[config.mk]
export PLATFORM = ihp-sg13g2
export DESIGN_NAME = mmio_key_in
export DESIGN_NICKNAME = d
export VERILOG_FILES = /design/src/rtl/mmio_key_in.sv
export SDC_FILE = /design/constraint.sdc
export NUM_CORES = 1
export LEC_CHECK = 0
export BUFFER_PORTS_ARGS = -buffer_cell sg13g2_buf_2
export CORE_UTILIZATION = 34
export DETAILED_ROUTE_END_ITERATION = 7
export HOLD_SLACK_MARGIN = 0.06
export PLACE_DENSITY = 0.85
export SLEW_MARGIN = 20
export SYNTH_ARGS = -nofsm -noshare
export SYNTH_HDL_FRONTEND = slang
export SYNTH_SLANG_ARGS = --single-unit
[constraint.sdc]
create_clock -name sys_clk -period 0.9 [get_ports sys_clk]
set_input_delay 0.135 -clock sys_clk [delete_from_list [all_inputs] [get_ports sys_clk]]
set_output_delay 0.135 -clock sys_clk [all_outputs]
set_load 0.03 [all_outputs]
[src/rtl/mmio_key_in.sv]
// mmio_key_in: debounced memory-mapped push-button port with sticky press flags on the data bus.
// Define MMIO_KEY_IRQ_EN to implement the MASK register and drive irq; otherwise irq is tied low.
module mmio_key_in #(
  parameter int          N_KEYS          = 2,
  parameter int          DEBOUNCE_CYCLES = 4,
  parameter logic [31:0] BASE_ADDR       = 32'd12,
  parameter bit          ACTIVE_LOW      = 1'b1
) (
  input  logic              sys_clk,
  input  logic              sys_rst_n,
  input  logic [N_KEYS-1:0] keys,
  input  logic [31:0]       d_memory_address,
  input  logic              d_memory_write,
  input  logic              d_memory_read,
  input  logic [31:0]       d_memory_write_data,
  output logic [31:0]       rdata,
  output logic              rdata_valid,
  output logic              irq
);

  localparam int            CW         = $clog2(DEBOUNCE_CYCLES);
  localparam logic [CW-1:0] CNT_LAST   = CW'(DEBOUNCE_CYCLES - 1);
  localparam logic [29:0]   WORD_LEVEL = BASE_ADDR[31:2];
  localparam logic [29:0]   WORD_PRESS = BASE_ADDR[31:2] + 30'd1;
  localparam logic [29:0]   WORD_MASK  = BASE_ADDR[31:2] + 30'd2;

  logic [N_KEYS-1:0] pin_pressed;
  logic [N_KEYS-1:0] sync1, sync2;
  logic [N_KEYS-1:0] stable;
  logic [N_KEYS-1:0] armed;
  logic [N_KEYS-1:0] press;
  logic [N_KEYS-1:0] mask;
  logic [N_KEYS-1:0] accept, rise, w1c;
  logic [CW-1:0]     cnt [N_KEYS];
  logic [1:0]        warm;
  logic              hit_level, hit_press, hit_mask, hit_any;
  logic [31:0]       read_word;
  logic              unused_bits;

  assign pin_pressed = ACTIVE_LOW ? ~keys : keys;

  assign hit_level = (d_memory_address[31:2] == WORD_LEVEL);
  assign hit_press = (d_memory_address[31:2] == WORD_PRESS);
  assign hit_mask  = (d_memory_address[31:2] == WORD_MASK);
  assign hit_any   = hit_level | hit_press | hit_mask;

  always_comb begin
    for (int i = 0; i < N_KEYS; i++) begin
      accept[i] = (sync2[i] != stable[i]) && (cnt[i] == CNT_LAST);
    end
  end

  // A key only produces press events once it has been seen released after reset,
  // so a button held through reset release does not fire a spurious press.
  assign rise = accept & sync2 & armed;
  assign w1c  = (d_memory_write && hit_press) ? d_memory_write_data[N_KEYS-1:0] : '0;

  // NOTE: every flop below uses <= so all state advances from the same pre-edge values.
  always_ff @(posedge sys_clk or negedge sys_rst_n) begin
    if (!sys_rst_n) begin
      sync1  <= '0;
      sync2  <= '0;
      stable <= '0;
      armed  <= '0;
      warm   <= '0;
      // NOTE: the counter array is a handful of flops, not a RAM, so it is reset with the rest.
      for (int i = 0; i < N_KEYS; i++) cnt[i] <= '0;
    end else begin
      sync1 <= pin_pressed;
      sync2 <= sync1;
      warm  <= {warm[0], 1'b1};
      for (int i = 0; i < N_KEYS; i++) begin
        if (sync2[i] == stable[i]) begin
          cnt[i] <= '0;
        end else if (accept[i]) begin
          stable[i] <= sync2[i];
          cnt[i]    <= '0;
        end else begin
          cnt[i] <= cnt[i] + CW'(1);
        end
        if (warm[1] && !sync2[i] && !stable[i]) armed[i] <= 1'b1;
      end
    end
  end

  // Set has priority over a same-cycle write-1-to-clear.
  always_ff @(posedge sys_clk or negedge sys_rst_n) begin
    if (!sys_rst_n) press <= '0;
    else            press <= (press & ~w1c) | rise;
  end

`ifdef MMIO_KEY_IRQ_EN
  always_ff @(posedge sys_clk or negedge sys_rst_n) begin
    if (!sys_rst_n) begin
      mask <= '0;
      irq  <= 1'b0;
    end else begin
      if (d_memory_write && hit_mask) mask <= d_memory_write_data[N_KEYS-1:0];
      irq <= |(press & mask);
    end
  end
`else
  assign mask = '0;
  assign irq  = 1'b0;
`endif

  // NOTE: read_word gets a default before the decode so no path leaves it unassigned (no latch).
  always_comb begin
    read_word = '0;
    if (hit_level)      read_word[N_KEYS-1:0] = stable;
    else if (hit_press) read_word[N_KEYS-1:0] = press;
    else if (hit_mask)  read_word[N_KEYS-1:0] = mask;
  end

  always_ff @(posedge sys_clk or negedge sys_rst_n) begin
    if (!sys_rst_n) begin
      rdata       <= '0;
      rdata_valid <= 1'b0;
    end else begin
      rdata_valid <= d_memory_read && hit_any;
      rdata       <= (d_memory_read && hit_any) ? read_word : '0;
    end
  end

  assign unused_bits = ^{d_memory_address[1:0], d_memory_write_data};

endmodule
==> results of run 1 <==
[worst paths after layout]
path / start / to / slack, ns / cells past startpoint
max: d_memory_address[30] / press[1] / 0.07 / 5
min in group sys_clk: d_memory_address[7] / rdata_valid / 0.18 / 4
min reg2reg: sync1[1] / sync2[1] / 0.19 / 0
min: sys_rst_n / cnt[3] / 0.18 / 1
max in group asynchronous: sys_rst_n / sync1[1] / 0.53 / 2
max reg2reg: cnt[2] / press[0] / 0.19 / 4
[sequential cells by signal, summed over array words and instances (netlist names)]
| register | cells |
|---|---|
| armed | 2 |
| cnt | 4 |
| press | 2 |
| rdata | 2 |
| rdata_valid | 1 |
| stable | 2 |
| sync1 | 2 |
| sync2 | 2 |
| warm | 2 |
[critical path, cell delays in order]
cell and delay [ns]:
sg13g2_buf_2 0.06, sg13g2_nor4_2 0.14, sg13g2_nand4_1 0.20, sg13g2_nor4_1 0.25, sg13g2_a21oi_1 0.10
[power by group]
| group | switching [uW] | internal [uW] |
|---|---|---|
| registers | 73.2 | 1280 |
| clock network | 166 | 207 |
| logic | 165 | 141 |
[stage by stage]
step	power [uW]	utilization (%)	setup TNS, ns	cell area, um2
finish	2040	45.9	0	2220
global route	2140	45.9	0	2220
CTS	2050	45.9	0	2220
detailed placement	1670	43.6	-0.493	2110
global placement	1650	43.6	-0.439	2110
floorplan	1590	-	0	1950
[layout make-up]
type | instances | share of cell area, %
clock buffer | 5 | 3.27
timing repair buffer | 44 | 18.6
inverter | 3 | 0.736
clock inverter | 1 | 0.245
sequential | 19 | 41.9
multi-input combinational | 49 | 24.7
tie | 32 | 10.5
[placed cells by master, fill, tap and decap left out]
cell type	Yosys	routed
sg13g2_nand2b_1	2	2
sg13g2_nor4_2	5	5
sg13g2_buf_2	0	42
sg13g2_nand2_1	6	6
sg13g2_nand3b_1	1	1
sg13g2_dlygate4sd3_1	0	2
sg13g2_a22oi_1	2	2
sg13g2_nor2_1	10	10
sg13g2_a21o_1	3	3
sg13g2_xnor2_1	4	4
sg13g2_or3_1	1	1
sg13g2_tiehi	1	1
sg13g2_nor4_1	3	3
sg13g2_nand4_1	1	1
sg13g2_nor3_1	2	2
sg13g2_mux2_1	2	2
sg13g2_tielo	1	31
sg13g2_buf_4	0	5
sg13g2_a21oi_1	2	2
sg13g2_dfrbpq_1	19	19
sg13g2_nor2b_1	5	5
sg13g2_inv_1	3	4
[routing by layer]
| metal | vias to the layer above | routed length [um] |
|---|---|---|
| Metal1 | 398 | - |
| Metal2 | 265 | 2150 |
| Metal3 | 2 | 1250 |
| Metal4 | 0 | 7 |
| Metal5 | - | 0 |
[kinds of logic after synthesis]
| family | Yosys count |
|---|---|
| buffers and inverters | 34 |
| other | 2 |
| XOR/XNOR | 4 |
| AO/OA/AOI/OAI | 7 |
| AND/OR/NAND/NOR | 36 |
| multiplexers | 2 |
| flip-flops | 19 |
==> impl_metrics.prom, run 1 <==
# TYPE chip_impl_metric gauge
chip_impl_metric{name="antennaDiodeCount",unit=""} 0
chip_impl_info{name="synth_comb_area_leader",value="simple AND/OR/NAND/NOR gates"} 1
chip_impl_metric{name="overall_via_count_from_detail_route",unit=""} 665
chip_impl_metric{name="cellPowerDensity",unit="nW/um2"} 917
chip_impl_metric{name="post-route-period-util",unit="%"} 91.9
chip_impl_info{name="clockRootBuffer",value="sg13g2_buf_4"} 1
chip_impl_metric{name="post_synthesis_cell_count",unit=""} 104
chip_impl_info{name="run_status",value="finished, final reports clean"} 1
chip_impl_metric{name="synth_simple_gate_area_share",unit="%"} 21.7
chip_impl_metric{name="wl_per_cell",unit="um"} 22.3
chip_impl_metric{name="clock_path_buffers",unit=""} 2
chip_impl_metric{name="postCtsHoldBufs",unit=""} 2
chip_impl_metric{name="clock_sinks",unit=""} 19
chip_impl_metric{name="register_area",unit="um2"} 931
chip_impl_metric{name="groute.layer.metal2.usage",unit="%"} 12.3
chip_impl_info{name="cp-start-kind",value="input port"} 1
chip_impl_metric{name="cellLeakagePower",unit="uW"} 0.175
chip_impl_metric{name="critPathMaxFanout",unit=""} 2
chip_impl_metric{name="drt-pass1-iter-count",unit=""} 2
chip_impl_metric{name="hold_violation_total_from_the_final_report",unit=""} 0
chip_impl_info{name="synthTopCellsByArea",value="sg13g2_dfrbpq_1 54%, sg13g2_buf_1 13%, sg13g2_nor4_2 6.3%, sg13g2_nor2_1 4.2%, sg13g2_xnor2_1 3.3%"} 1
chip_impl_metric{name="layout-drive-gt1-share",unit="%"} 34.0
chip_impl_metric{name="globalplace.congestion",unit=""} 0.513
chip_impl_metric{name="hold_ws",unit="ns"} 0.180
chip_impl_info{name="timing.setup.critical_path_class",value="in2reg"} 1
chip_impl_metric{name="pin_count_of_the_biggest_net_entering_global_routing",unit=""} 9
chip_impl_metric{name="complex_gate_fraction_of_the_synthesized_area",unit="%"} 4.49
chip_impl_metric{name="yosys_warnings",unit=""} 1
chip_impl_metric{name="globalRouteTotalUtil",unit="%"} 4.30
chip_impl_metric{name="placement.setup.worst_slack",unit="ns"} -0.131
chip_impl_info{name="synth_top_cell_by_area",value="sg13g2_dfrbpq_1"} 1
chip_impl_metric{name="drt_drc_violations_left",unit=""} 0
chip_impl_metric{name="final_cell_count_without_fillers",unit=""} 153
chip_impl_metric{name="clk_slew_on_worst_s_h_paths",unit="ns"} 0.04
chip_impl_metric{name="avgSynthCellArea",unit="um2"} 16.7
chip_impl_info{name="busiest_layer",value="Metal2"} 1
chip_impl_metric{name="finalCriticalPeriod",unit="ns"} 0.827
chip_impl_metric{name="place.detailed.hpwl",unit="um"} 3010
chip_impl_metric{name="io-pin-count",unit=""} 104
chip_impl_metric{name="postSynthRegisterBits",unit=""} 19
chip_impl_metric{name="worst_ep_arrival_time",unit="ns"} 0.88
chip_impl_metric{name="xor_xnor_share_of_the_synthesized_area",unit="%"} 3.35
chip_impl_metric{name="grt_pass1_wl",unit="um"} 5040
chip_impl_metric{name="ctsResizeCount",unit=""} 0
chip_impl_metric{name="die_y",unit="um"} 106
chip_impl_metric{name="ant_nets",unit=""} 0
chip_impl_metric{name="slew_headroom",unit="%"} 91.4
chip_impl_metric{name="floorplan.initialDensity",unit="%"} 35.9
chip_impl_metric{name="numCtsBuffers",unit=""} 5
chip_impl_metric{name="max-vdd-ir-drop",unit="mV"} 5.56
chip_impl_metric{name="drtIter0Drc",unit=""} 25
chip_impl_metric{name="globalRoute.totalOverflow",unit=""} 0
chip_impl_metric{name="tightest_slew",unit="ns"} 0.215
chip_impl_metric{name="final-setup-viol-count",unit=""} 0
chip_impl_metric{name="die_x",unit="um"} 106
chip_impl_metric{name="grt_util_metal3",unit="%"} 5.75
chip_impl_metric{name="fin_nets",unit=""} 224
chip_impl_info{name="postSynth.topFlopCell",value="sg13g2_dfrbpq_1"} 1
chip_impl_metric{name="routed_wirelength",unit="um"} 3410
chip_impl_metric{name="multi_input_comb_area",unit="um2"} 548
chip_impl_info{name="holdCritPathClass",value="in2async"} 1
chip_impl_metric{name="post_route_clock_skew",unit="ns"} 0.000601
chip_impl_metric{name="place.detailed.instances",unit=""} 145
chip_impl_metric{name="grtUsagemetal4",unit="%"} 0
chip_impl_metric{name="routed_via_density",unit=""} 4.35
chip_impl_metric{name="fp.coreArea",unit="um2"} 4830
chip_impl_metric{name="required",unit="ns"} 0.95
chip_impl_metric{name="synth_cell_types",unit=""} 20
chip_impl_info{name="grt_setup_unrepaired",value="false"} 1
chip_impl_metric{name="synth.mux.area_fraction",unit="%"} 2.09
chip_impl_metric{name="cts_setup_buffers",unit=""} 0
chip_impl_info{name="leading_cell_types_by_count_after_synthesis",value="31 x sg13g2_buf_1, 19 x sg13g2_dfrbpq_1, 10 x sg13g2_nor2_1"} 1
chip_impl_info{name="tritoncts",value="built"} 1
chip_impl_metric{name="clk-insertion-delay-late",unit="ns"} 0.18
chip_impl_info{name="worst_setup_path_end_kind",value="flop"} 1
chip_impl_metric{name="post_synthesis_sequential_area_ratio",unit="%"} 53.7
chip_impl_metric{name="drv_cap",unit=""} 0
chip_impl_info{name="most_instantiated_library_cell_after_synthesis",value="sg13g2_buf_1"} 1
chip_impl_metric{name="placement.io_buffers",unit=""} 40
chip_impl_metric{name="yosysTopAreaCellShare",unit="%"} 53.7
chip_impl_metric{name="syn-cell-area",unit="um2"} 1730
chip_impl_metric{name="rows",unit=""} 18
chip_impl_metric{name="worst_slack",unit="ns"} 0.0728
chip_impl_metric{name="h-tree-depth",unit=""} 2
chip_impl_metric{name="grt_pass1_vias",unit=""} 753
chip_impl_metric{name="fillers",unit=""} 287
chip_impl_metric{name="tapCellCount",unit=""} 0
chip_impl_metric{name="design.die.area",unit="um2"} 11300
chip_impl_metric{name="max_fanout_violation_count",unit=""} 0
chip_impl_metric{name="finalMaxSlewViolations",unit=""} 0
chip_impl_metric{name="antenna_found_initial",unit=""} 0
chip_impl_metric{name="synthToLayoutAreaGrowth",unit="%"} 27.9
chip_impl_metric{name="max_freq",unit="MHz"} 1210
(Power assumes the default switching activity.)
==> run 2, diff against run 1 <==
--- a/config.mk
+++ b/config.mk
@@ -5,11 +5,12 @@
 export SDC_FILE = /design/constraint.sdc
 export NUM_CORES = 1
 export LEC_CHECK = 0
+export ABC_AREA = 1
 export BUFFER_PORTS_ARGS = -buffer_cell sg13g2_buf_2
-export CORE_UTILIZATION = 34
+export CORE_UTILIZATION = 36
 export DETAILED_ROUTE_END_ITERATION = 7
 export HOLD_SLACK_MARGIN = 0.06
-export PLACE_DENSITY = 0.85
+export PLACE_DENSITY = 0.87
 export SLEW_MARGIN = 20
 export SYNTH_ARGS = -nofsm -noshare
 export SYNTH_HDL_FRONTEND = slang
==> impl_metrics.prom, run 2 <==
# TYPE chip_impl_metric gauge
chip_impl_info{name="run_status",value="finished, final reports clean"} 1
chip_impl_metric{name="drtIter0Drc",unit=""} 47
chip_impl_info{name="holdCritPathClass",value="in2async"} 1
chip_impl_metric{name="post_synthesis_sequential_area_ratio",unit="%"} 49.8
chip_impl_metric{name="tightest_slew",unit="ns"} 0.171
chip_impl_metric{name="critPathMaxFanout",unit=""} 2
chip_impl_metric{name="pin_count_of_the_biggest_net_entering_global_routing",unit=""} 9
chip_impl_metric{name="hold_violation_total_from_the_final_report",unit=""} 0
chip_impl_metric{name="cts_setup_buffers",unit=""} 0
chip_impl_metric{name="ctsResizeCount",unit=""} 0
chip_impl_metric{name="synth.mux.area_fraction",unit="%"} 0
chip_impl_metric{name="timing.reg2reg.worst_path_depth",unit=""} 4
chip_impl_metric{name="clock_sinks",unit=""} 19
chip_impl_metric{name="post-route-period-util",unit="%"} 73.6
chip_impl_metric{name="synth_cell_types",unit=""} 19
chip_impl_metric{name="placement.io_buffers",unit=""} 40
chip_impl_metric{name="globalRouteTotalUtil",unit="%"} 4.59
chip_impl_metric{name="synthToLayoutAreaGrowth",unit="%"} 25.8
chip_impl_metric{name="max_fanout_violation_count",unit=""} 0
chip_impl_info{name="largest_register",value="cnt"} 1
chip_impl_metric{name="tapCellCount",unit=""} 0
chip_impl_info{name="leading_cell_types_by_count_after_synthesis",value="31 x sg13g2_buf_1, 19 x sg13g2_dfrbpq_1, 14 x sg13g2_inv_1"} 1
chip_impl_info{name="clockRootBuffer",value="sg13g2_buf_4"} 1
chip_impl_metric{name="post_synthesis_cell_count",unit=""} 132
chip_impl_metric{name="slew_headroom",unit="%"} 93.2
chip_impl_info{name="timing.setup.critical_path_class",value="in2reg"} 1
chip_impl_metric{name="io-pin-count",unit=""} 104
chip_impl_info{name="synth_comb_area_leader",value="simple AND/OR/NAND/NOR gates"} 1
chip_impl_metric{name="ant_nets",unit=""} 0
chip_impl_metric{name="total_power",unit="uW"} 2020
chip_impl_metric{name="grtUsagemetal4",unit="%"} 0
chip_impl_metric{name="fillers",unit=""} 286
chip_impl_metric{name="finalMaxSlewViolations",unit=""} 0
chip_impl_metric{name="finalCriticalPeriod",unit="ns"} 0.663
chip_impl_info{name="most_instantiated_library_cell_after_synthesis",value="sg13g2_buf_1"} 1
chip_impl_metric{name="clock_path_buffers",unit=""} 2
chip_impl_metric{name="fin_nets",unit=""} 252
chip_impl_metric{name="globalplace.congestion",unit=""} 0.526
chip_impl_metric{name="fp.coreArea",unit="um2"} 4870
chip_impl_metric{name="rows",unit=""} 18
chip_impl_info{name="crit_chain",value="buf_2, nor2_1, nand2_1, nor2_2, nand3_1, nor2_2, nand3_1, nand2_1, nand2_1"} 1
chip_impl_info{name="busiest_layer",value="Metal2"} 1
chip_impl_metric{name="complex_gate_fraction_of_the_synthesized_area",unit="%"} 2.43
chip_impl_metric{name="design.die.area",unit="um2"} 11500
chip_impl_info{name="critical-path-top-delay-family",value="simple AND/OR/NAND/NOR gates"} 1
chip_impl_metric{name="antenna_found_initial",unit=""} 0
chip_impl_metric{name="synth_simple_gate_area_share",unit="%"} 29.3
chip_impl_info{name="worst_setup_path_end_kind",value="flop"} 1
chip_impl_info{name="critical-path-top-cell-by-count",value="sg13g2_nand2_1"} 1
chip_impl_metric{name="die_x",unit="um"} 107
chip_impl_metric{name="r2r_slack",unit="ns"} 0.28
chip_impl_info{name="layout.cells.most_common_list",value="41 x sg13g2_buf_2, 31 x sg13g2_tielo, 19 x sg13g2_dfrbpq_1, 15 x sg13g2_inv_1, 13 x sg13g2_nor2_2"} 1
chip_impl_metric{name="grt_pass1_wl",unit="um"} 5490
chip_impl_metric{name="required",unit="ns"} 0.97
chip_impl_info{name="critPathSlowestCell",value="sg13g2_nand3_1"} 1
chip_impl_info{name="synth_top_cell_by_area",value="sg13g2_dfrbpq_1"} 1
chip_impl_metric{name="groute.layer.metal2.usage",unit="%"} 12.2
chip_impl_metric{name="floorplan.initialDensity",unit="%"} 38.4
chip_impl_info{name="grt_setup_unrepaired",value="false"} 1
chip_impl_metric{name="yosysTopAreaCellShare",unit="%"} 49.8
chip_impl_metric{name="final-setup-viol-count",unit=""} 0
chip_impl_info{name="layout.cells.most_common",value="sg13g2_buf_2"} 1
chip_impl_info{name="crit-reg2reg-launch",value="cnt[2]"} 1
chip_impl_metric{name="grt_util_metal3",unit="%"} 6.81
chip_impl_info{name="tritoncts",value="built"} 1
chip_impl_metric{name="globalRoute.totalOverflow",unit=""} 0
chip_impl_metric{name="drv_cap",unit=""} 0
chip_impl_metric{name="timing.critical_path.slowest_cell_delay",unit="ns"} 0.10
chip_impl_metric{name="clk-insertion-delay-late",unit="ns"} 0.19
chip_impl_info{name="r2r_end",value="press[0]"} 1
chip_impl_metric{name="flip_flop_count_of_the_largest_register_after_layout",unit=""} 4
chip_impl_info{name="cp-start-kind",value="input port"} 1
chip_impl_metric{name="cellLeakagePower",unit="uW"} 0.170
chip_impl_metric{name="post_route_clock_skew",unit="ns"} 0.00468
chip_impl_metric{name="drt_drc_violations_left",unit=""} 0
chip_impl_metric{name="avgSynthCellArea",unit="um2"} 14.2
chip_impl_metric{name="wl_per_cell",unit="um"} 19.4
chip_impl_metric{name="numCtsBuffers",unit=""} 5
chip_impl_metric{name="routed_via_density",unit=""} 4.33
chip_impl_metric{name="layout-drive-gt1-share",unit="%"} 37.0
chip_impl_metric{name="overall_via_count_from_detail_route",unit=""} 783
chip_impl_metric{name="grt_pass1_vias",unit=""} 861
chip_impl_metric{name="routed_wirelength",unit="um"} 3520
chip_impl_metric{name="max_freq",unit="MHz"} 1510
chip_impl_metric{name="final.setup.tns",unit="ns"} 0
chip_impl_metric{name="yosys_warnings",unit=""} 1
chip_impl_metric{name="xor_xnor_share_of_the_synthesized_area",unit="%"} 1.55
chip_impl_info{name="postSynth.topFlopCell",value="sg13g2_dfrbpq_1"} 1
chip_impl_metric{name="antennaDiodeCount",unit=""} 0
chip_impl_metric{name="die_y",unit="um"} 107
chip_impl_metric{name="h-tree-depth",unit=""} 2
chip_impl_metric{name="worst_ep_arrival_time",unit="ns"} 0.74
chip_impl_metric{name="clk_slew_on_worst_s_h_paths",unit="ns"} 0.04
chip_impl_metric{name="place.detailed.hpwl",unit="um"} 3080
chip_impl_metric{name="cellPowerDensity",unit="nW/um2"} 861
chip_impl_metric{name="syn-cell-area",unit="um2"} 1870
chip_impl_metric{name="drt-pass1-iter-count",unit=""} 3
chip_impl_info{name="synthTopCellsByArea",value="sg13g2_dfrbpq_1 50%, sg13g2_buf_1 12%, sg13g2_nor2_2 7.6%, sg13g2_nand3_1 5.3%, sg13g2_inv_1 4.1%"} 1
chip_impl_metric{name="max-vdd-ir-drop",unit="mV"} 9.62
chip_impl_metric{name="postSynthRegisterBits",unit=""} 19
chip_impl_metric{name="cp_num_cells",unit=""} 9
chip_impl_metric{name="crit_buf_inv",unit=""} 1
[run 2: cell count changes after synthesis, moves of 3 or more]
| cell | delta |
|---|---|
| sg13g2_nor2_2 | +13 |
| sg13g2_nand3_1 | +11 |
| sg13g2_nor4_1 | -3 |
| sg13g2_nand2_1 | +4 |
| sg13g2_nand2_2 | +6 |
| sg13g2_nor4_2 | -5 |
| sg13g2_a21o_1 | -3 |
| sg13g2_inv_1 | +11 |
| sg13g2_nor2b_1 | -5 |
[run 2: cell families after synthesis]
logic type / after synthesis
buffers and inverters: 45
other: 2
AO/OA/AOI/OAI: 5
AND/OR/NAND/NOR: 59
XOR/XNOR: 2
flip-flops: 19
[run 2: per-stage QoR]
stage          cells  worst slack, ns  hold WS [ns]  cell area, um2  utilization [%]
2_1_floorplan    162            0.178         0.184            2090                -
3_3_place_gp     173           0.0430         0.184            2240             46.0
3_5_place_dp     173           0.0410         0.186            2240             46.0
4_1_cts          181            0.236         0.162            2350             48.3
5_1_grt          181            0.148         0.158            2350             48.3
6_report         181            0.237         0.162            2350             48.3
[run 2: power by group]
group | internal [uW] | total [uW] | switching (uW)
Combinational | 114 | 303 | 189
Clock | 207 | 391 | 184
Sequential | 1280 | 1330 | 53.8
[run 2: timing repair]
item                       4_1_cts  5_1_grt
hold buffers                     2        0
hold endpoints to repair         2        0
setup endpoints to repair        0        0
[run 2: per-layer routing]
| metal | wire length (um) | share of wire [%] |
|---|---|---|
| Metal4 | 31 | 0.88 |
| Metal3 | 1360 | 39 |
| Metal2 | 2120 | 60 |
| Metal5 | 5 | 0.14 |
[run 2: worst reg2reg max path: cells and delay by family (launching register included)]
kind / cells / stage delay, ns
and+or+nand+nor: 3 / 0.25
DFF: 1 / 0.19
buffers and inverters: 1 / 0.06
[run 2: worst max path at each step]
stage / start / end / slack (ns)
CTS: d_memory_address[12] / press[1] / 0.24
floorplan: d_memory_address[12] / press[0] / 0.18
finish: d_memory_address[12] / press[0] / 0.24
global route: d_memory_address[22] / rdata[1] / 0.15
detailed placement: d_memory_address[12] / press[1] / 0.04
global placement: d_memory_address[14] / press[1] / 0.04
[run 2: cell type report]
class                           count  area [um2]  share of cell area, %
Clock buffer                        5        72.6                   3.09
Clock inverter                      1        5.44                  0.231
Inverter                           14        76.2                   3.24
Multi-Input combinational cell     66         622                   26.5
Sequential cell                    19         931                   39.6
Tie cell                           32         232                   9.88
Timing Repair Buffer               44         412                   17.5
==> run 3, diff against run 2 <==
--- a/config.mk
+++ b/config.mk
@@ -7,10 +7,10 @@
 export LEC_CHECK = 0
 export ABC_AREA = 1
 export BUFFER_PORTS_ARGS = -buffer_cell sg13g2_buf_2
-export CORE_UTILIZATION = 36
+export CORE_UTILIZATION = 39
 export DETAILED_ROUTE_END_ITERATION = 7
 export HOLD_SLACK_MARGIN = 0.06
-export PLACE_DENSITY = 0.87
+export PLACE_DENSITY = 0.89
 export SLEW_MARGIN = 20
 export SYNTH_ARGS = -nofsm -noshare
 export SYNTH_HDL_FRONTEND = slang
==> constraint.sdc (replaced) <==
create_clock -name sys_clk -period 0.8 [get_ports sys_clk]
set_input_delay 0.12 -clock sys_clk [delete_from_list [all_inputs] [get_ports sys_clk]]
set_output_delay 0.12 -clock sys_clk [all_outputs]
set_load 0.03 [all_outputs]
==> impl_metrics.prom, run 3 (synthesis gave the netlist of run 2 again) <==
# TYPE chip_impl_metric gauge
chip_impl_info{name="run_status",value="finished, final reports clean"} 1
chip_impl_metric{name="drt-pass1-iter-count",unit=""} 3
chip_impl_info{name="busiest_layer",value="Metal2"} 1
chip_impl_info{name="holdCritPathClass",value="in2async"} 1
chip_impl_metric{name="drtIter0Drc",unit=""} 31
chip_impl_metric{name="cellPowerDensity",unit="nW/um2"} 924
chip_impl_metric{name="fillers",unit=""} 244
chip_impl_info{name="r2r_end",value="press[0]"} 1
chip_impl_metric{name="timing.reg2reg.worst_path_depth",unit=""} 4
chip_impl_info{name="cp-start-kind",value="input port"} 1
chip_impl_metric{name="floorplan.initialDensity",unit="%"} 42.4
chip_impl_info{name="critical-path-top-delay-family",value="simple AND/OR/NAND/NOR gates"} 1
chip_impl_metric{name="antennaDiodeCount",unit=""} 0
chip_impl_metric{name="groute.layer.metal2.usage",unit="%"} 12.2
chip_impl_info{name="largest_register",value="cnt"} 1
chip_impl_info{name="timing_startpoint_of_the_critical_path",value="d_memory_address[26]"} 1
chip_impl_metric{name="routed_wirelength",unit="um"} 3430
chip_impl_info{name="clockRootBuffer",value="sg13g2_buf_2"} 1
chip_impl_metric{name="worst_ep_arrival_time",unit="ns"} 0.70
chip_impl_metric{name="antenna_found_initial",unit=""} 0
chip_impl_metric{name="hold_violation_total_from_the_final_report",unit=""} 0
chip_impl_metric{name="globalplace.congestion",unit=""} 0.545
chip_impl_metric{name="tapCellCount",unit=""} 0
chip_impl_metric{name="h-tree-depth",unit=""} 2
chip_impl_metric{name="required",unit="ns"} 0.86
chip_impl_metric{name="io-pin-count",unit=""} 104
chip_impl_metric{name="layout-drive-gt1-share",unit="%"} 37.6
chip_impl_info{name="grt_setup_unrepaired",value="false"} 1
chip_impl_metric{name="slew_headroom",unit="%"} 95.7
chip_impl_metric{name="cellLeakagePower",unit="uW"} 0.143
chip_impl_metric{name="grt_pass1_vias",unit=""} 782
chip_impl_info{name="crit_chain",value="buf_2, nor2_2, nand2_2, nor2b_2, nand2_2, nor2_2, nand2_1, a21oi_1"} 1
chip_impl_metric{name="finalMaxSlewViolations",unit=""} 0
chip_impl_metric{name="rows",unit=""} 17
chip_impl_metric{name="place.detailed.hpwl",unit="um"} 3020
chip_impl_metric{name="grt_pass1_wl",unit="um"} 5300
chip_impl_metric{name="grt_util_metal3",unit="%"} 6.93
chip_impl_metric{name="die_y",unit="um"} 104
chip_impl_metric{name="wl_per_cell",unit="um"} 19.0
chip_impl_metric{name="design.die.area",unit="um2"} 10900
chip_impl_metric{name="max_fanout_violation_count",unit=""} 0
chip_impl_metric{name="finalCriticalPeriod",unit="ns"} 0.643
chip_impl_metric{name="final_cell_count_without_fillers",unit=""} 181
chip_impl_info{name="tritoncts",value="built"} 1
chip_impl_info{name="layout.cells.most_common_list",value="47 x sg13g2_buf_2, 31 x sg13g2_tielo, 19 x sg13g2_dfrbpq_1, 15 x sg13g2_inv_1, 13 x sg13g2_nor2_2"} 1
chip_impl_info{name="setup.worst_path.end",value="rdata[1]"} 1
chip_impl_metric{name="layout.core_utilization",unit="%"} 52.7
chip_impl_metric{name="detailroute.wirelength.metal3",unit="um"} 1460
chip_impl_metric{name="post_route_clock_skew",unit="ns"} 0.00922
chip_impl_metric{name="post-route-period-util",unit="%"} 80.4
chip_impl_metric{name="routed_length_on_metal4",unit="um"} 11
chip_impl_metric{name="numCtsBuffers",unit=""} 5
chip_impl_metric{name="placement.io_buffers",unit=""} 40
chip_impl_metric{name="clk-insertion-delay-late",unit="ns"} 0.19
chip_impl_metric{name="overall_via_count_from_detail_route",unit=""} 746
chip_impl_metric{name="drt_drc_violations_left",unit=""} 0
chip_impl_metric{name="crit_buf_inv",unit=""} 1
chip_impl_metric{name="globalRoute.totalOverflow",unit=""} 0
chip_impl_metric{name="r2r_slack",unit="ns"} 0.19
chip_impl_metric{name="placement.setup.worst_slack",unit="ns"} -0.0501
chip_impl_metric{name="place.detailed.instances",unit=""} 173
chip_impl_metric{name="final-setup-viol-count",unit=""} 0
chip_impl_metric{name="worst_slack",unit="ns"} 0.157
chip_impl_info{name="crit-reg2reg-launch",value="cnt[2]"} 1
chip_impl_info{name="layout.cells.most_common",value="sg13g2_buf_2"} 1
chip_impl_metric{name="tightest_slew",unit="ns"} 0.108
chip_impl_metric{name="max-vdd-ir-drop",unit="mV"} 6.67
chip_impl_metric{name="clock_path_buffers",unit=""} 2
chip_impl_metric{name="fin_nets",unit=""} 252
chip_impl_metric{name="clock_sinks",unit=""} 19
chip_impl_info{name="timing.setup.critical_path_class",value="in2reg"} 1
chip_impl_metric{name="drv_cap",unit=""} 0
chip_impl_metric{name="globalRouteTotalUtil",unit="%"} 4.62
chip_impl_metric{name="timing.critical_path.slowest_cell_delay",unit="ns"} 0.11
chip_impl_metric{name="final.setup.tns",unit="ns"} 0
chip_impl_metric{name="synthToLayoutAreaGrowth",unit="%"} 24.5
chip_impl_metric{name="ant_nets",unit=""} 0
chip_impl_metric{name="total_power",unit="uW"} 2150
chip_impl_metric{name="fp.coreArea",unit="um2"} 4410
chip_impl_info{name="critPathSlowestCell",value="sg13g2_nand2_1"} 1
chip_impl_metric{name="pin_count_of_the_biggest_net_entering_global_routing",unit=""} 9
chip_impl_metric{name="routed_via_density",unit=""} 4.12
chip_impl_metric{name="flip_flop_count_of_the_largest_register_after_layout",unit=""} 4
chip_impl_info{name="worst_setup_path_end_kind",value="flop"} 1
chip_impl_metric{name="wirelength_metal2",unit="um"} 1960
chip_impl_metric{name="clk_slew_on_worst_s_h_paths",unit="ns"} 0.05
chip_impl_metric{name="cp_num_cells",unit=""} 8
chip_impl_metric{name="die_x",unit="um"} 104
chip_impl_metric{name="critPathMaxFanout",unit=""} 5
chip_impl_metric{name="grtUsagemetal4",unit="%"} 0
chip_impl_metric{name="max_freq",unit="MHz"} 1560
-- run 3: cell type report --
cell class / count / area (um2) / area share, %
flip-flops and latches: 19 / 931 / 40.0
tie cells: 32 / 232 / 9.98
clock inverters: 1 / 5.44 / 0.234
multi-input cells: 66 / 622 / 26.8
clock buffers: 5 / 45.4 / 1.95
inverters: 14 / 76.2 / 3.28
repair buffers: 44 / 414 / 17.8
-- run 3: worst register-to-register path: cells and delay by family, from the launching register on --
kind | cells | stage delay (ns)
flops | 1 | 0.21
buf+inv | 1 | 0.06
simple gates | 3 | 0.23
-- run 3: routing by layer --
metal / share of wire (%) / vias up
Metal5: 0 / -
Metal4: 0.32 / 0
Metal3: 43 / 4
Metal2: 57 / 283
Metal1: - / 459
-- run 3: worst min-delay path by stage --
| stage | end | slack [ns] | depth (start not counted) |
|---|---|---|---|
| floorplan | sync1[0] | 0.17 | 1 |
| global placement | sync2[1] | 0.18 | 0 |
| detailed placement | sync2[1] | 0.19 | 0 |
| CTS | cnt[1] | 0.16 | 1 |
| global route | cnt[1] | 0.15 | 1 |
| finish | cnt[1] | 0.16 | 1 |
-- run 3: metrics by stage --
stage / cell area (um2) / hold WS [ns]
CTS: 2330 / 0.158
finish: 2330 / 0.164
global route: 2330 / 0.153
global placement: 2240 / 0.185
floorplan: 2090 / 0.171
detailed placement: 2240 / 0.187
-- run 3: timing repair --
action,4_1_cts,5_1_grt
endpoints found under the setup margin,0,0
endpoints found under the hold margin,2,0
resized for setup,0,0
hold buffers,2,0
setup buffers,0,0
-- run 3: power by group --
part	internal [uW]	total (uW)	switching (uW)
clock	128	317	189
sequential	1430	1490	63.8
combinational	129	339	210
